**config.mk**
```make
export PLATFORM = asap7
export DESIGN_NAME = waterbear_loader
export DESIGN_NICKNAME = d
export VERILOG_FILES = /design/src/rtl/waterbear_pkg.sv /design/src/rtl/loader_csum.sv /design/src/rtl/waterbear_loader.sv
export SDC_FILE = /design/constraint.sdc
export NUM_CORES = 1
export LEC_CHECK = 0
export BUFFER_PORTS_ARGS = -buffer_cell BUFx2_ASAP7_75t_R
export CAP_MARGIN = 10
export CORE_UTILIZATION = 60
export CORNER = TC
export CTS_BUF_LIST = BUFx16f_ASAP7_75t_R
export CTS_CLUSTER_DIAMETER = 15
export CTS_CLUSTER_SIZE = 8
export DETAILED_ROUTE_END_ITERATION = 7
export PLACE_DENSITY_LB_ADDON = 0.1
export SYNTH_ARGS = -nofsm -noshare
export SYNTH_HDL_FRONTEND = slang
export SYNTH_SLANG_ARGS = --single-unit
```
**constraint.sdc**
```tcl
# times in ps, capacitances in fF
create_clock -name clk -period 1060 [get_ports clk]
set_input_delay 265 -clock clk [delete_from_list [all_inputs] [get_ports clk]]
set_output_delay 265 -clock clk [all_outputs]
set_load 10 [all_outputs]
```
**src/rtl/waterbear_pkg.sv**
```systemverilog
// Shared types and constants for the waterbear program loader.
// Holds the loader FSM encoding, the error codes and the reserved-opcode mask.
package waterbear_pkg;

    typedef enum logic [2:0] {
        ST_IDLE  = 3'd0,
        ST_COUNT = 3'd1,
        ST_HI    = 3'd2,
        ST_LO    = 3'd3,
        ST_CSUM  = 3'd4,
        ST_DONE  = 3'd5,
        ST_ERR   = 3'd6
    } state_e;

    localparam logic [1:0]  ERR_NONE = 2'b00;
    localparam logic [1:0]  ERR_ZERO = 2'b01;
    localparam logic [1:0]  ERR_CSUM = 2'b10;
    localparam logic [1:0]  ERR_RSV  = 2'b11;

    localparam logic [15:0] RSV_MASK = 16'hF800;

    // States in which a frame byte may be consumed.
    function automatic logic takes_byte(input state_e st);
        case (st)
            ST_COUNT, ST_HI, ST_LO, ST_CSUM: takes_byte = 1'b1;
            default:                         takes_byte = 1'b0;
        endcase
    endfunction

    function automatic logic rsv_hit(input logic [15:0] word);
        return (word & RSV_MASK) != 16'h0000;
    endfunction

endpackage

```
**src/rtl/loader_csum.sv**
```systemverilog
// Eight-bit running byte sum for the loader frame.
// zero reports whether the sum would be 0 once the presented byte is added.
module loader_csum (
    input  logic       clk,
    input  logic       rst,
    input  logic       clear,
    input  logic       add_en,
    input  logic [7:0] data,
    output logic       zero
);

    logic [7:0] sum_r;
    logic [7:0] sum_next_s;

    assign sum_next_s = sum_r + data;
    assign zero       = (sum_next_s == 8'h00);

    // Accumulate accepted bytes; cleared at the start of each load.
    always_ff @(posedge clk) begin
        if (rst) begin
            sum_r <= 8'h00;
        end else if (clear) begin
            sum_r <= 8'h00;
        end else if (add_en) begin
            sum_r <= sum_next_s;
        end else begin
            sum_r <= sum_r;
        end
    end

endmodule

```
**src/rtl/waterbear_loader.sv**
```systemverilog
// Byte-stream program loader: receives a counted, checksummed frame of 16-bit
// words, writes them to program RAM and releases the CPU only on a clean load.
module waterbear_loader
    import waterbear_pkg::*;
#(
    parameter int ADDR_W    = 8,
    parameter int BASE_ADDR = 0
) (
    input  logic              clk,
    input  logic              rst,
    input  logic              start,
    input  logic              in_valid,
    input  logic [7:0]        in_data,
    output logic              in_ready,
    output logic              mem_we,
    output logic [ADDR_W-1:0] mem_addr,
    output logic [15:0]       mem_wdata,
    output logic              cpu_rst,
    output logic              done,
    output logic              err,
    output logic [1:0]        err_code
);

    localparam logic [ADDR_W-1:0] BASE_A = ADDR_W'(BASE_ADDR);
    localparam logic [ADDR_W-1:0] ONE_A  = ADDR_W'(1);

    state_e              state_r;
    state_e              state_n_s;
    logic [1:0]          err_code_n_s;
    logic                clr_s;
    logic                accept_s;
    logic                sum_zero_s;
    logic [15:0]         word_s;

    logic                in_ready_r;
    logic                mem_we_r;
    logic [ADDR_W-1:0]   mem_addr_r;
    logic [15:0]         mem_wdata_r;
    logic                cpu_rst_r;
    logic                done_r;
    logic                err_r;
    logic [1:0]          err_code_r;

    logic [7:0]          count_r;
    logic [7:0]          word_cnt_r;
    logic [7:0]          hi_r;
    logic [ADDR_W-1:0]   addr_r;
    logic                rsv_r;

    assign accept_s = in_valid & in_ready_r;
    assign word_s   = {hi_r, in_data};

    loader_csum u_csum (
        .clk    (clk),
        .rst    (rst),
        .clear  (clr_s),
        .add_en (accept_s),
        .data   (in_data),
        .zero   (sum_zero_s)
    );

    // Next-state and error-code selection.
    always_comb begin
        state_n_s    = state_r;
        err_code_n_s = err_code_r;
        clr_s        = 1'b0;
        case (state_r)
            ST_IDLE, ST_DONE, ST_ERR: begin
                if (start) begin
                    state_n_s    = ST_COUNT;
                    err_code_n_s = ERR_NONE;
                    clr_s        = 1'b1;
                end else begin
                    state_n_s = state_r;
                end
            end
            ST_COUNT: begin
                if (accept_s) begin
                    if (in_data == 8'h00) begin
                        state_n_s    = ST_ERR;
                        err_code_n_s = ERR_ZERO;
                    end else begin
                        state_n_s = ST_HI;
                    end
                end else begin
                    state_n_s = ST_COUNT;
                end
            end
            ST_HI: begin
                if (accept_s) begin
                    state_n_s = ST_LO;
                end else begin
                    state_n_s = ST_HI;
                end
            end
            ST_LO: begin
                if (accept_s) begin
                    if (word_cnt_r == (count_r - 8'd1)) begin
                        state_n_s = ST_CSUM;
                    end else begin
                        state_n_s = ST_HI;
                    end
                end else begin
                    state_n_s = ST_LO;
                end
            end
            ST_CSUM: begin
                // A bad checksum outranks a reserved-bit violation.
                if (accept_s) begin
                    if (!sum_zero_s) begin
                        state_n_s    = ST_ERR;
                        err_code_n_s = ERR_CSUM;
                    end else if (rsv_r) begin
                        state_n_s    = ST_ERR;
                        err_code_n_s = ERR_RSV;
                    end else begin
                        state_n_s = ST_DONE;
                    end
                end else begin
                    state_n_s = ST_CSUM;
                end
            end
            default: begin
                state_n_s    = ST_IDLE;
                err_code_n_s = ERR_NONE;
            end
        endcase
    end

    // State register plus outputs registered from the next state.
    always_ff @(posedge clk) begin
        if (rst) begin
            state_r     <= ST_IDLE;
            in_ready_r  <= 1'b0;
            mem_we_r    <= 1'b0;
            mem_addr_r  <= BASE_A;
            mem_wdata_r <= 16'h0000;
            cpu_rst_r   <= 1'b1;
            done_r      <= 1'b0;
            err_r       <= 1'b0;
            err_code_r  <= ERR_NONE;
            count_r     <= 8'h00;
            word_cnt_r  <= 8'h00;
            hi_r        <= 8'h00;
            addr_r      <= BASE_A;
            rsv_r       <= 1'b0;
        end else begin
            state_r    <= state_n_s;
            in_ready_r <= takes_byte(state_n_s);
            done_r     <= (state_n_s == ST_DONE);
            err_r      <= (state_n_s == ST_ERR);
            cpu_rst_r  <= (state_n_s != ST_DONE);
            err_code_r <= err_code_n_s;
            mem_we_r   <= 1'b0;
            if (clr_s) begin
                count_r    <= 8'h00;
                word_cnt_r <= 8'h00;
                addr_r     <= BASE_A;
                rsv_r      <= 1'b0;
            end else if (accept_s) begin
                case (state_r)
                    ST_COUNT: count_r <= in_data;
                    ST_HI:    hi_r    <= in_data;
                    ST_LO: begin
                        mem_we_r    <= 1'b1;
                        mem_wdata_r <= word_s;
                        mem_addr_r  <= addr_r;
                        addr_r      <= addr_r + ONE_A;
                        word_cnt_r  <= word_cnt_r + 8'd1;
                        rsv_r       <= rsv_r | rsv_hit(word_s);
                    end
                    default: begin
                        hi_r <= hi_r;
                    end
                endcase
            end else begin
                hi_r <= hi_r;
            end
        end
    end

    assign in_ready  = in_ready_r;
    assign mem_we    = mem_we_r;
    assign mem_addr  = mem_addr_r;
    assign mem_wdata = mem_wdata_r;
    assign cpu_rst   = cpu_rst_r;
    assign done      = done_r;
    assign err       = err_r;
    assign err_code  = err_code_r;

endmodule

```
==> results.py, run 1 <==
metrics = {
    "logic_synthesis": {
        "synthCells": 438,
        "syn_avg_cell_area_um2": 0.129,
        "yosys_warnings": 1,
        "syn-num-nets": 451,
        "netlist_area_um2": 56.5,
        "ys_ff_latch": 75,
        "synth_cell_type_count": 32,
        "yosys_most_used_dff": "DFFHQNx1",
        "synthArstFlopShare_pct": 0,
        "yosysSeqAreaShare_pct": 38.7,
    },
    "sta": {
        "worst_slew_pin_slew_ps": 208,
        "fmax_mhz": 1750,
        "period_needed_ps": 572,
        "fin_tns_setup_ps": 0,
        "setup_viol": 0,
        "slew_violations": 0,
        "period_share_pct": 54.0,
        "skew_ps": 3.58,
        "hold_viol_final": 0,
        "slew_headroom_pct": 35.0,
        "rsz0062_at_grt": "no",
    },
    "final_layout": {
        "layout-drive-gt1-share_pct": 40.6,
        "final_util_pct": 69.7,
        "nets": 480,
        "design_area_um2": 63.7,
        "fillCellCount": 464,
        "antenna_cells": 0,
        "area_growth_pct": 12.7,
    },
    "cts": {
        "cts_htree_levels": 3,
        "cts.sinks": 75,
        "cts_buffer_depth": 2,
        "cts.repair.resized": 0,
        "insertion_delay_ps": 47,
        "cts-root-buf": "BUFx16f",
        "cts_tree": "done",
        "clkTransAtPathRegs_ps": 10,
        "cts_setup_buffers": 0,
        "cts_hold_buf": 0,
        "cts_buffers": 9,
    },
    "setup_path": {
        "critPathMostFrequentCell": "OR3x1",
        "critPathKind": "in -> reg",
        "critPathSlowestCell": "OR3x1",
        "r2r_start": "state_r[0]",
        "critPathRequiredTime_ps": 1091,
        "r2r_end": "word_cnt_r[7]",
        "crit_path_start_kind": "primary input",
        "end_kind": "register",
        "reg2reg_slack_ps": 623,
        "arrival_ps": 604,
        "r2r_cells": 9,
        "path_max_fanout": 15,
        "slowest_delay_ps": 73,
        "crit_chain": "BUFx2 -> NAND2x1 -> OR3x1 -> OR4x1 -> OR2x4 -> OR3x1 -> OR2x2 -> XOR2x2 -> AND2x2",
    },
    "global_routing": {
        "grt_max_degree": 43,
        "grt_usage_pct": 9.20,
        "grt_pass1_wl_um": 1620,
        "grt_pass1_vias": 3582,
        "grt_overflow": 0,
    },
    "pwr": {
        "ir_drop_mv": 1.83,
        "power.total_uw": 221,
        "power_density_nw_per_um2": 3460,
        "p_leak_nw": 63.4,
    },
    "floorplan": {
        "die-area_um2": 137,
        "core_um2": 91.3,
        "chipWidth_um": 11.7,
        "num_rows": 35,
        "ios": 43,
        "die_y_um": 11.7,
        "start_util_pct": 61.9,
    },
    "status": {
        "status": "completed",
    },
    "detailed_routing": {
        "wl_m3_um": 486,
        "postRouteAntennaNets": 0,
        "drt-vias-per-instance": 7.12,
        "drtIter0Drc": 120,
        "vias": 3854,
        "drt-total-wl_um": 991,
        "wl_per_cell_um": 1.83,
        "wl_m2_um": 375,
        "first_pass_iters": 4,
        "drc_errors": 0,
        "wl_m4_um": 97,
        "top_layer": "M5",
    },
    "hold_path": {
        "hp-start": "err_code[1]",
        "holdPathEnd": "err_code[1]",
        "hold_path.class": "reg -> reg",
        "hold_depth": 2,
    },
    "placed_design": {
        "gp_congestion": 0.554,
        "dp.final_hpwl_um": 695,
        "place_area_um2": 59.8,
        "io_buffers": 42,
    },
    "flow_run": {
        "cap_viol_max_count": 0,
    },
}
[synthesized netlist by cell type (2+ instances only)]
cell	instances	share of area (%)
OAI21x1	5	1.0
BUFx3	2	0.31
OA21x2	14	2.5
AO21x1	9	1.4
MAJx2	5	1.2
BUFx2	23	3.0
NOR2x1	6	0.93
AO22x1	2	0.46
AND3x1	24	3.7
XOR2x2	10	2.8
AO221x1	3	0.77
AND4x1	4	0.72
AND2x2	19	2.9
AO32x1	2	0.41
NAND3x1	3	0.85
AOI21x1	8	1.7
OR2x2	17	2.6
OR5x1	3	0.62
XNOR2x2	16	4.5
INVx2	2	0.21
OR3x1	14	2.2
NAND2x1	57	8.8
OR4x1	7	1.3
AND5x1	4	0.83
INVx1	51	3.9
OA211x2	48	9.9
DFFHQNx1	75	39
[layout make-up]
class	instances	area, µm²	area share, %
clock inverter	4	0.335	0.526
sequential	75	21.9	34.3
timing repair buffer	43	3.15	4.94
tap	70	2.04	3.20
clock buffer	11	3.53	5.54
multi-input combinational	285	30.4	47.8
inverter	53	2.35	3.69
[cell usage in the layout, fill, tap and decap left out, types with 4 or more instances in the layout]
| cell | n |
|---|---|
| OR2x2 | 17 |
| OA21x2 | 14 |
| AND5x1 | 4 |
| OR3x1 | 14 |
| INVx2 | 4 |
| MAJx2 | 5 |
| AND4x1 | 4 |
| DFFHQNx1 | 75 |
| OA211x2 | 48 |
| BUFx16f | 11 |
| XNOR2x2 | 16 |
| AND3x1 | 24 |
| INVx1 | 51 |
| AOI21x1 | 8 |
| NOR2x1 | 6 |
| OAI21x1 | 5 |
| XOR2x2 | 10 |
| NAND2x1 | 57 |
| OR4x1 | 7 |
| AO21x1 | 9 |
| AND2x2 | 19 |
| BUFx2 | 42 |
[metal layers]
| layer | vias to the layer above | track usage, % |
|---|---|---|
| M5 | 0 | 3.07 |
| M2 | 2067 | 20.0 |
| M6 | 0 | 0 |
| M1 | 1538 | - |
| M7 | - | 0 |
| M3 | 218 | 18.6 |
| M4 | 31 | 3.29 |
[through the flow]
step                      setup WS (ps)  hold WS [ps]  cells
after floorplan                     453          67.8    438
after global placement              443          69.4    526
after detailed placement            439          69.8    526
after CTS                           491          69.9    541
after global routing                478          72.2    541
final                               488          69.5    541
[state kept, by name, summed over array words and instances, names as in the netlist, 2 cells and up]
| name | cells |
|---|---|
| word_cnt_r | 8 |
| u_csum.sum_r | 8 |
| addr_r | 8 |
| count_r | 8 |
| err_code | 2 |
| mem_addr | 8 |
| hi_r | 8 |
| state_r | 3 |
| mem_wdata | 16 |
[worst max-delay path by stage]
stage | endpoint | cells past startpoint | from
floorplan | err_code[0] | 11 | in_data[0]
global placement | err_code[0] | 11 | in_data[0]
detailed placement | word_cnt_r[7] | 9 | in_valid
CTS | in_ready | 11 | in_data[0]
global route | word_cnt_r[7] | 9 | in_valid
finish | word_cnt_r[7] | 9 | in_valid
[cell families (layout without fill, tap and decap cells)]
| family | count (synthesis) | count (layout) | share of synthesized area (%) |
|---|---|---|---|
| xor gates and xnor gates | 27 | 27 | 7.69 |
| and+or+nand+nor | 159 | 159 | 25.7 |
| adders and majority gates | 6 | 6 | 1.52 |
| DFF | 75 | 75 | 38.7 |
| buffers and inverters | 78 | 111 | 7.43 |
| AOI/OAI and AO/OA | 93 | 93 | 18.9 |
[critical path, delay by kind of cell]
family,cells,cell delay [ps]
simple gates,7,284
xor+xnor,1,33
buf+inv,1,19
[power by group]
group | internal [mW] | leakage [nW] | switching, mW
combinational | 0.00944 | 41.0 | 0.0122
clock | 0.0727 | 6.01 | 0.0383
sequential | 0.0867 | 16.4 | 0.00134
total | 0.169 | 63.4 | 0.0518
Note: power is estimated with default switching activity, not from simulation.
==> inputs of run 2 (changes only) <==
Settings changed: CORE_UTILIZATION 60 to 54.
Clock period 1060 ps to 475 ps, I/O delays scaled along.
==> results.py, run 2 (synthesized netlist as in run 1, its figures left out) <==
metrics = {
    "global_routing": {
        "grt_pass1_wl_um": 1670,
        "grt_pass1_vias": 3612,
        "grt_max_degree": 36,
        "grt_overflow": 0,
        "grt_usage_pct": 8.58,
    },
    "flow_run": {
        "cap_viol_max_count": 0,
    },
    "pwr": {
        "power_density_nw_per_um2": 7200,
        "clkPwrFrac_pct": 46.6,
        "p_sw_uw": 111,
        "pwr-share-seq_pct": 42.7,
        "pwr-share-comb_pct": 10.7,
        "ir_drop_mv": 4.27,
        "p_int_uw": 349,
        "p_leak_nw": 63.6,
        "swShare_pct": 24.2,
    },
    "cts": {
        "cts_htree_levels": 3,
        "cts-root-buf": "BUFx16f",
        "cts_buffer_depth": 2,
        "cts_hold_buf": 0,
        "clkTransAtPathRegs_ps": 11,
        "insertion_delay_ps": 48,
        "cts_setup_buffers": 0,
        "cts.sinks": 75,
        "cts_tree": "done",
        "cts.repair.resized": 0,
        "cts_buffers": 9,
    },
    "detailed_routing": {
        "drt-vias-per-instance": 6.93,
        "drc_errors": 0,
        "postRouteAntennaNets": 0,
        "drt-total-wl_um": 989,
        "vias": 3830,
        "first_pass_iters": 4,
        "wl_per_cell_um": 1.79,
        "drtIter0Drc": 84,
    },
    "placed_design": {
        "gp_congestion": 0.538,
        "io_buffers": 42,
        "dp.final_hpwl_um": 706,
    },
    "setup_path": {
        "path_max_fanout": 6,
        "slowest_delay_ps": 74,
        "end_kind": "register",
        "critPathRequiredTime_ps": 510,
        "arrival_ps": 449,
        "critPathKind": "reg -> reg",
        "worstSetupStartpoint": "count_r[0]",
        "critPathSlowestCell": "DFFHQNx1",
        "critPathMostFrequentCell": "OR4x1",
        "crit_path_start_kind": "register",
        "crit_chain": "AND4x1 -> AND2x2 -> XNOR2x2 -> OR4x1 -> OR4x1 -> AO32x1 -> OR2x2 -> OR5x1 -> OAI21x1",
        "r2r_start": "count_r[0]",
    },
    "sta": {
        "worst_slew_pin_slew_ps": 133,
        "setup_viol": 0,
        "fin_tns_setup_ps": 0,
        "skew_ps": 3.75,
        "slew_violations": 0,
        "rsz0062_at_grt": "no",
        "slew_headroom_pct": 58.5,
        "fmax_mhz": 2410,
        "period_needed_ps": 414,
        "period_share_pct": 87.2,
        "hold_viol_final": 0,
    },
    "final_layout": {
        "multi_input_area_um2": 30.4,
        "final_util_pct": 63.1,
        "final_common_cell": "DFFHQNx1",
        "seq_area_um2": 21.9,
        "area_growth_pct": 13.2,
        "fillCellCount": 559,
        "largest_reg_flops": 16,
        "antenna_cells": 0,
        "final_cell_mix": "75 x DFFHQNx1, 57 x NAND2x1, 51 x INVx1, 48 x OA211x2, 42 x BUFx2",
        "layout-drive-gt1-share_pct": 41.5,
        "nets": 488,
    },
    "status": {
        "status": "completed",
    },
    "floorplan": {
        "start_util_pct": 55.7,
        "die-area_um2": 150,
        "num_rows": 37,
        "chipWidth_um": 12.2,
        "die_y_um": 12.2,
        "ios": 43,
        "core_um2": 101,
    },
    "hold_path": {
        "hold_path.class": "reg -> reg",
        "hp-start": "mem_addr[0]",
    },
}
## run 2: cell count changes in the layout (fill, tap and decap cells not counted), sizes merged
cell and delta:
INV +2, BUF +6
## run 2: area by class of cell
| type | instances | area share (%) |
|---|---|---|
| sequential | 75 | 34.2 |
| clock inverter | 6 | 0.638 |
| tap | 74 | 3.37 |
| multi-input combinational | 285 | 47.6 |
| clock buffer | 9 | 4.51 |
| timing repair buffer | 51 | 6.02 |
| inverter | 53 | 3.67 |
## run 2: through the flow
step	total power, mW	setup WS, ps	std cells	area, µm²	hold WS (ps)
3_5_place_dp	0.250	16.7	538	60.7	68.9
4_1_cts	0.462	61.9	553	63.9	69.2
2_1_floorplan	0.243	14.1	438	56.5	67.8
3_3_place_gp	0.250	19.4	538	60.7	69.7
6_report	0.461	60.7	553	63.9	69.3
5_1_grt	0.470	51.2	553	63.9	71.3
## run 2: path summary, 6_finish.rpt
path                 end  cells after the start  slack (ps)
max             in_ready                      9          61
min reg2reg  mem_addr[0]                      2          69
max reg2reg     in_ready                      9          61
min          mem_addr[0]                      2          69
## run 2: power groups by stage
stage               clock, mW  sequential, mW  combinational [mW]
floorplan                   0           0.200              0.0430
global placement            0           0.201              0.0486
detailed placement          0           0.201              0.0491
CTS                     0.216           0.197              0.0492
global route            0.222           0.197              0.0513
finish                  0.215           0.197              0.0492
## run 2: critical path, delay by kind of cell, from the launching register on
kind / cells / cell delay (ps)
AND/OR/NAND/NOR: 6 / 246
XOR/XNOR: 1 / 34
flip-flops: 1 / 74
AO/OA/AOI/OAI: 2 / 46
## run 2: routing by layer
metal	wire length, µm	GRT usage (%)
M2	397	19.5
M3	475	16.6
M4	81	2.57
M5	35	3.26
M6	0	0
M7	0	0
==> inputs of run 3 (changes only) <==
Settings changed: ABC_AREA from default to 1, TNS_END_PERCENT from default to 10.
==> results.py, run 3 <==
metrics = {
    "floorplan": {
        "start_util_pct": 55.2,
        "ios": 43,
        "die_y_um": 12.7,
        "core_um2": 113,
        "num_rows": 39,
        "chipWidth_um": 12.7,
        "die-area_um2": 162,
    },
    "setup_path": {
        "slowest_delay_ps": 69,
        "worst-path-buf-inv": 3,
        "critPathRequiredTime_ps": 507,
        "r2r_start": "u_csum.sum_r[1]",
        "crit_chain": "BUFx2 -> INVx2 -> NOR2x2 -> FAx1 -> NAND2x1 -> AOI21x1 -> OAI21x1 -> NOR2x1 -> NAND2x2 -> NOR2x2 -> NAND2x2 -> OAI21x1 -> AND2x4 -> INVx3",
        "crit_family": "simple AND/OR/NAND/NOR gates",
        "crit_path_start_kind": "primary input",
        "critPathKind": "in -> reg",
        "critPathSlowestCell": "FAx1",
        "arrival_ps": 425,
        "worstSetupStartpoint": "in_data[0]",
        "end_kind": "register",
        "path_max_fanout": 5,
    },
    "final_layout": {
        "fin_cells": 641,
        "nets": 571,
        "fillCellCount": 627,
        "final_util_pct": 62.0,
        "area_growth_pct": 12.4,
        "multi_input_area_um2": 33.6,
        "layout-drive-gt1-share_pct": 34.3,
        "design_area_um2": 69.9,
        "seq_area_um2": 21.9,
        "antenna_cells": 0,
        "final_cell_mix": "99 x INVx1, 75 x DFFHQNx1, 60 x OA21x2, 43 x NOR2x1",
        "largest_reg_flops": 16,
        "final_common_cell": "INVx1",
    },
    "placed_design": {
        "place_area_um2": 66.3,
        "io_buffers": 42,
        "dp.cells": 625,
        "dpl_worst_slack_ps": 35.6,
        "gp_congestion": 0.567,
        "dp.final_hpwl_um": 817,
    },
    "pwr": {
        "clkPwrFrac_pct": 46.7,
        "power_density_nw_per_um2": 7040,
        "p_sw_uw": 126,
        "p_int_uw": 366,
        "power.total_uw": 491,
        "ir_drop_mv": 3.20,
        "pwr-share-comb_pct": 13.0,
        "swShare_pct": 25.6,
        "p_leak_nw": 69.2,
        "pwr-share-seq_pct": 40.3,
    },
    "global_routing": {
        "grt_pass1_wl_um": 1730,
        "grt_max_degree": 34,
        "grt_overflow": 0,
        "grt_usage_pct": 8.15,
        "grt_pass1_vias": 3838,
    },
    "logic_synthesis": {
        "yosys_most_used_dff": "DFFHQNx1",
        "yosys_warnings": 1,
        "yosysSeqAreaShare_pct": 35.2,
        "yosysTopAreaCellShare_pct": 35.2,
        "synthCells": 519,
        "synth-xor-area-share_pct": 5.07,
        "synth_compound_gate_area_share_pct": 23.5,
        "synthAdderAreaFrac_pct": 0.328,
        "syn_avg_cell_area_um2": 0.120,
        "synth_comb_area_leader": "simple AND/OR/NAND/NOR gates",
        "ys_ff_latch": 75,
        "synthSimpleGateAreaFrac_pct": 25.1,
        "synth_cell_type_count": 38,
        "ys_top_cells_by_area": "DFFHQNx1 35%, OA21x2 9.9%, INVx1 6.9%",
        "yosys.area.top_type": "DFFHQNx1",
        "synthArstFlopShare_pct": 0,
        "netlist_area_um2": 62.1,
        "syn-num-nets": 532,
        "ys_top_cells_by_count": "98 x INVx1, 75 x DFFHQNx1, 60 x OA21x2",
        "yosysMostFrequentCell": "INVx1",
    },
    "hold_path": {
        "hold_path.class": "reg -> reg",
        "hp-start": "err_code[1]",
    },
    "detailed_routing": {
        "drt-total-wl_um": 1050,
        "postRouteAntennaNets": 0,
        "first_pass_iters": 3,
        "drtIter0Drc": 59,
        "drt-vias-per-instance": 6.26,
        "drc_errors": 0,
        "wl_per_cell_um": 1.64,
        "vias": 4014,
    },
    "sta": {
        "fin_ws_ps": 82.6,
        "fin_tns_setup_ps": 0,
        "worst_slew_pin_slew_ps": 100,
        "setup_viol": 0,
        "hold_slack_ps": 55.5,
        "hold_viol_final": 0,
        "skew_ps": 3.67,
        "slew_headroom_pct": 68.6,
        "fmax_mhz": 2550,
        "slew_violations": 0,
        "period_share_pct": 82.6,
        "period_needed_ps": 392,
        "rsz0062_at_grt": "no",
    },
    "status": {
        "status": "completed",
    },
    "flow_run": {
        "cap_viol_max_count": 0,
    },
    "cts": {
        "cts_setup_buffers": 0,
        "cts_htree_levels": 3,
        "cts.repair.resized": 0,
        "cts_tree": "done",
        "cts_hold_buf": 0,
        "cts.sinks": 75,
        "clkTransAtPathRegs_ps": 10,
        "cts_buffers": 9,
        "cts_buffer_depth": 2,
        "cts-root-buf": "BUFx16f",
        "insertion_delay_ps": 47,
    },
}
[run 3: cell count changes after synthesis, sizes merged, moves of 10 or more]
cell / delta
NOR2: +41
OAI21: +17
AOI21: +10
OA211: -39
INV: +55
AO21: +14
OR3: -10
XNOR2: -13
OA21: +46
OR2: -18
[run 3: kinds of logic (layout without fill, tap and decap cells)]
logic type,after synthesis,after routing
AO/OA/AOI/OAI,137,137
AND/OR/NAND/NOR,158,158
XOR/XNOR,19,19
adder cells (fa/ha/maj),1,1
flip-flops,75,75
buffers and inverters,129,173
[run 3: worst reg2reg max path, stage by stage, from the launching register on]
cell and delay [ps]:
DFFHQNx1 65, INVx2 27, FAx1 72, NAND2x1 31, AOI21x1 16, OAI21x1 12
NOR2x1 17, NAND2x2 20, NOR2x2 20, NAND2x2 17, OAI21x1 18, AND2x4 26
INVx3 6
[run 3: cell type report]
class	instances	share of cell area, %
Clock buffer	10	4.59
Inverter	108	6.99
Timing Repair Buffer	49	5.26
Tap cell	78	3.26
Multi-Input combinational cell	315	48.1
Clock inverter	6	0.522
Sequential cell	75	31.3
[run 3: final timing paths]
kind / end / slack (ps) / depth (start not counted)
max: cpu_rst / 83 / 14
min: err_code[1] / 55 / 1
max reg2reg: cpu_rst / 117 / 12
min reg2reg: err_code[1] / 55 / 1
[run 3: power groups by stage]
stage / combinational [mW] / sequential (mW) / clock [mW]
floorplan: 0.0560 / 0.202 / 0
global placement: 0.0637 / 0.203 / 0
detailed placement: 0.0641 / 0.203 / 0
CTS: 0.0643 / 0.198 / 0.231
global route: 0.0670 / 0.198 / 0.237
finish: 0.0639 / 0.198 / 0.229
[run 3: layer usage]
layer	track usage, %	vias up	routed length (µm)
M1	-	1688	-
M2	19.0	2161	451
M3	16.2	137	505
M4	2.00	28	72
M5	2.50	0	24
M6	0	0	0
M7	0	-	0
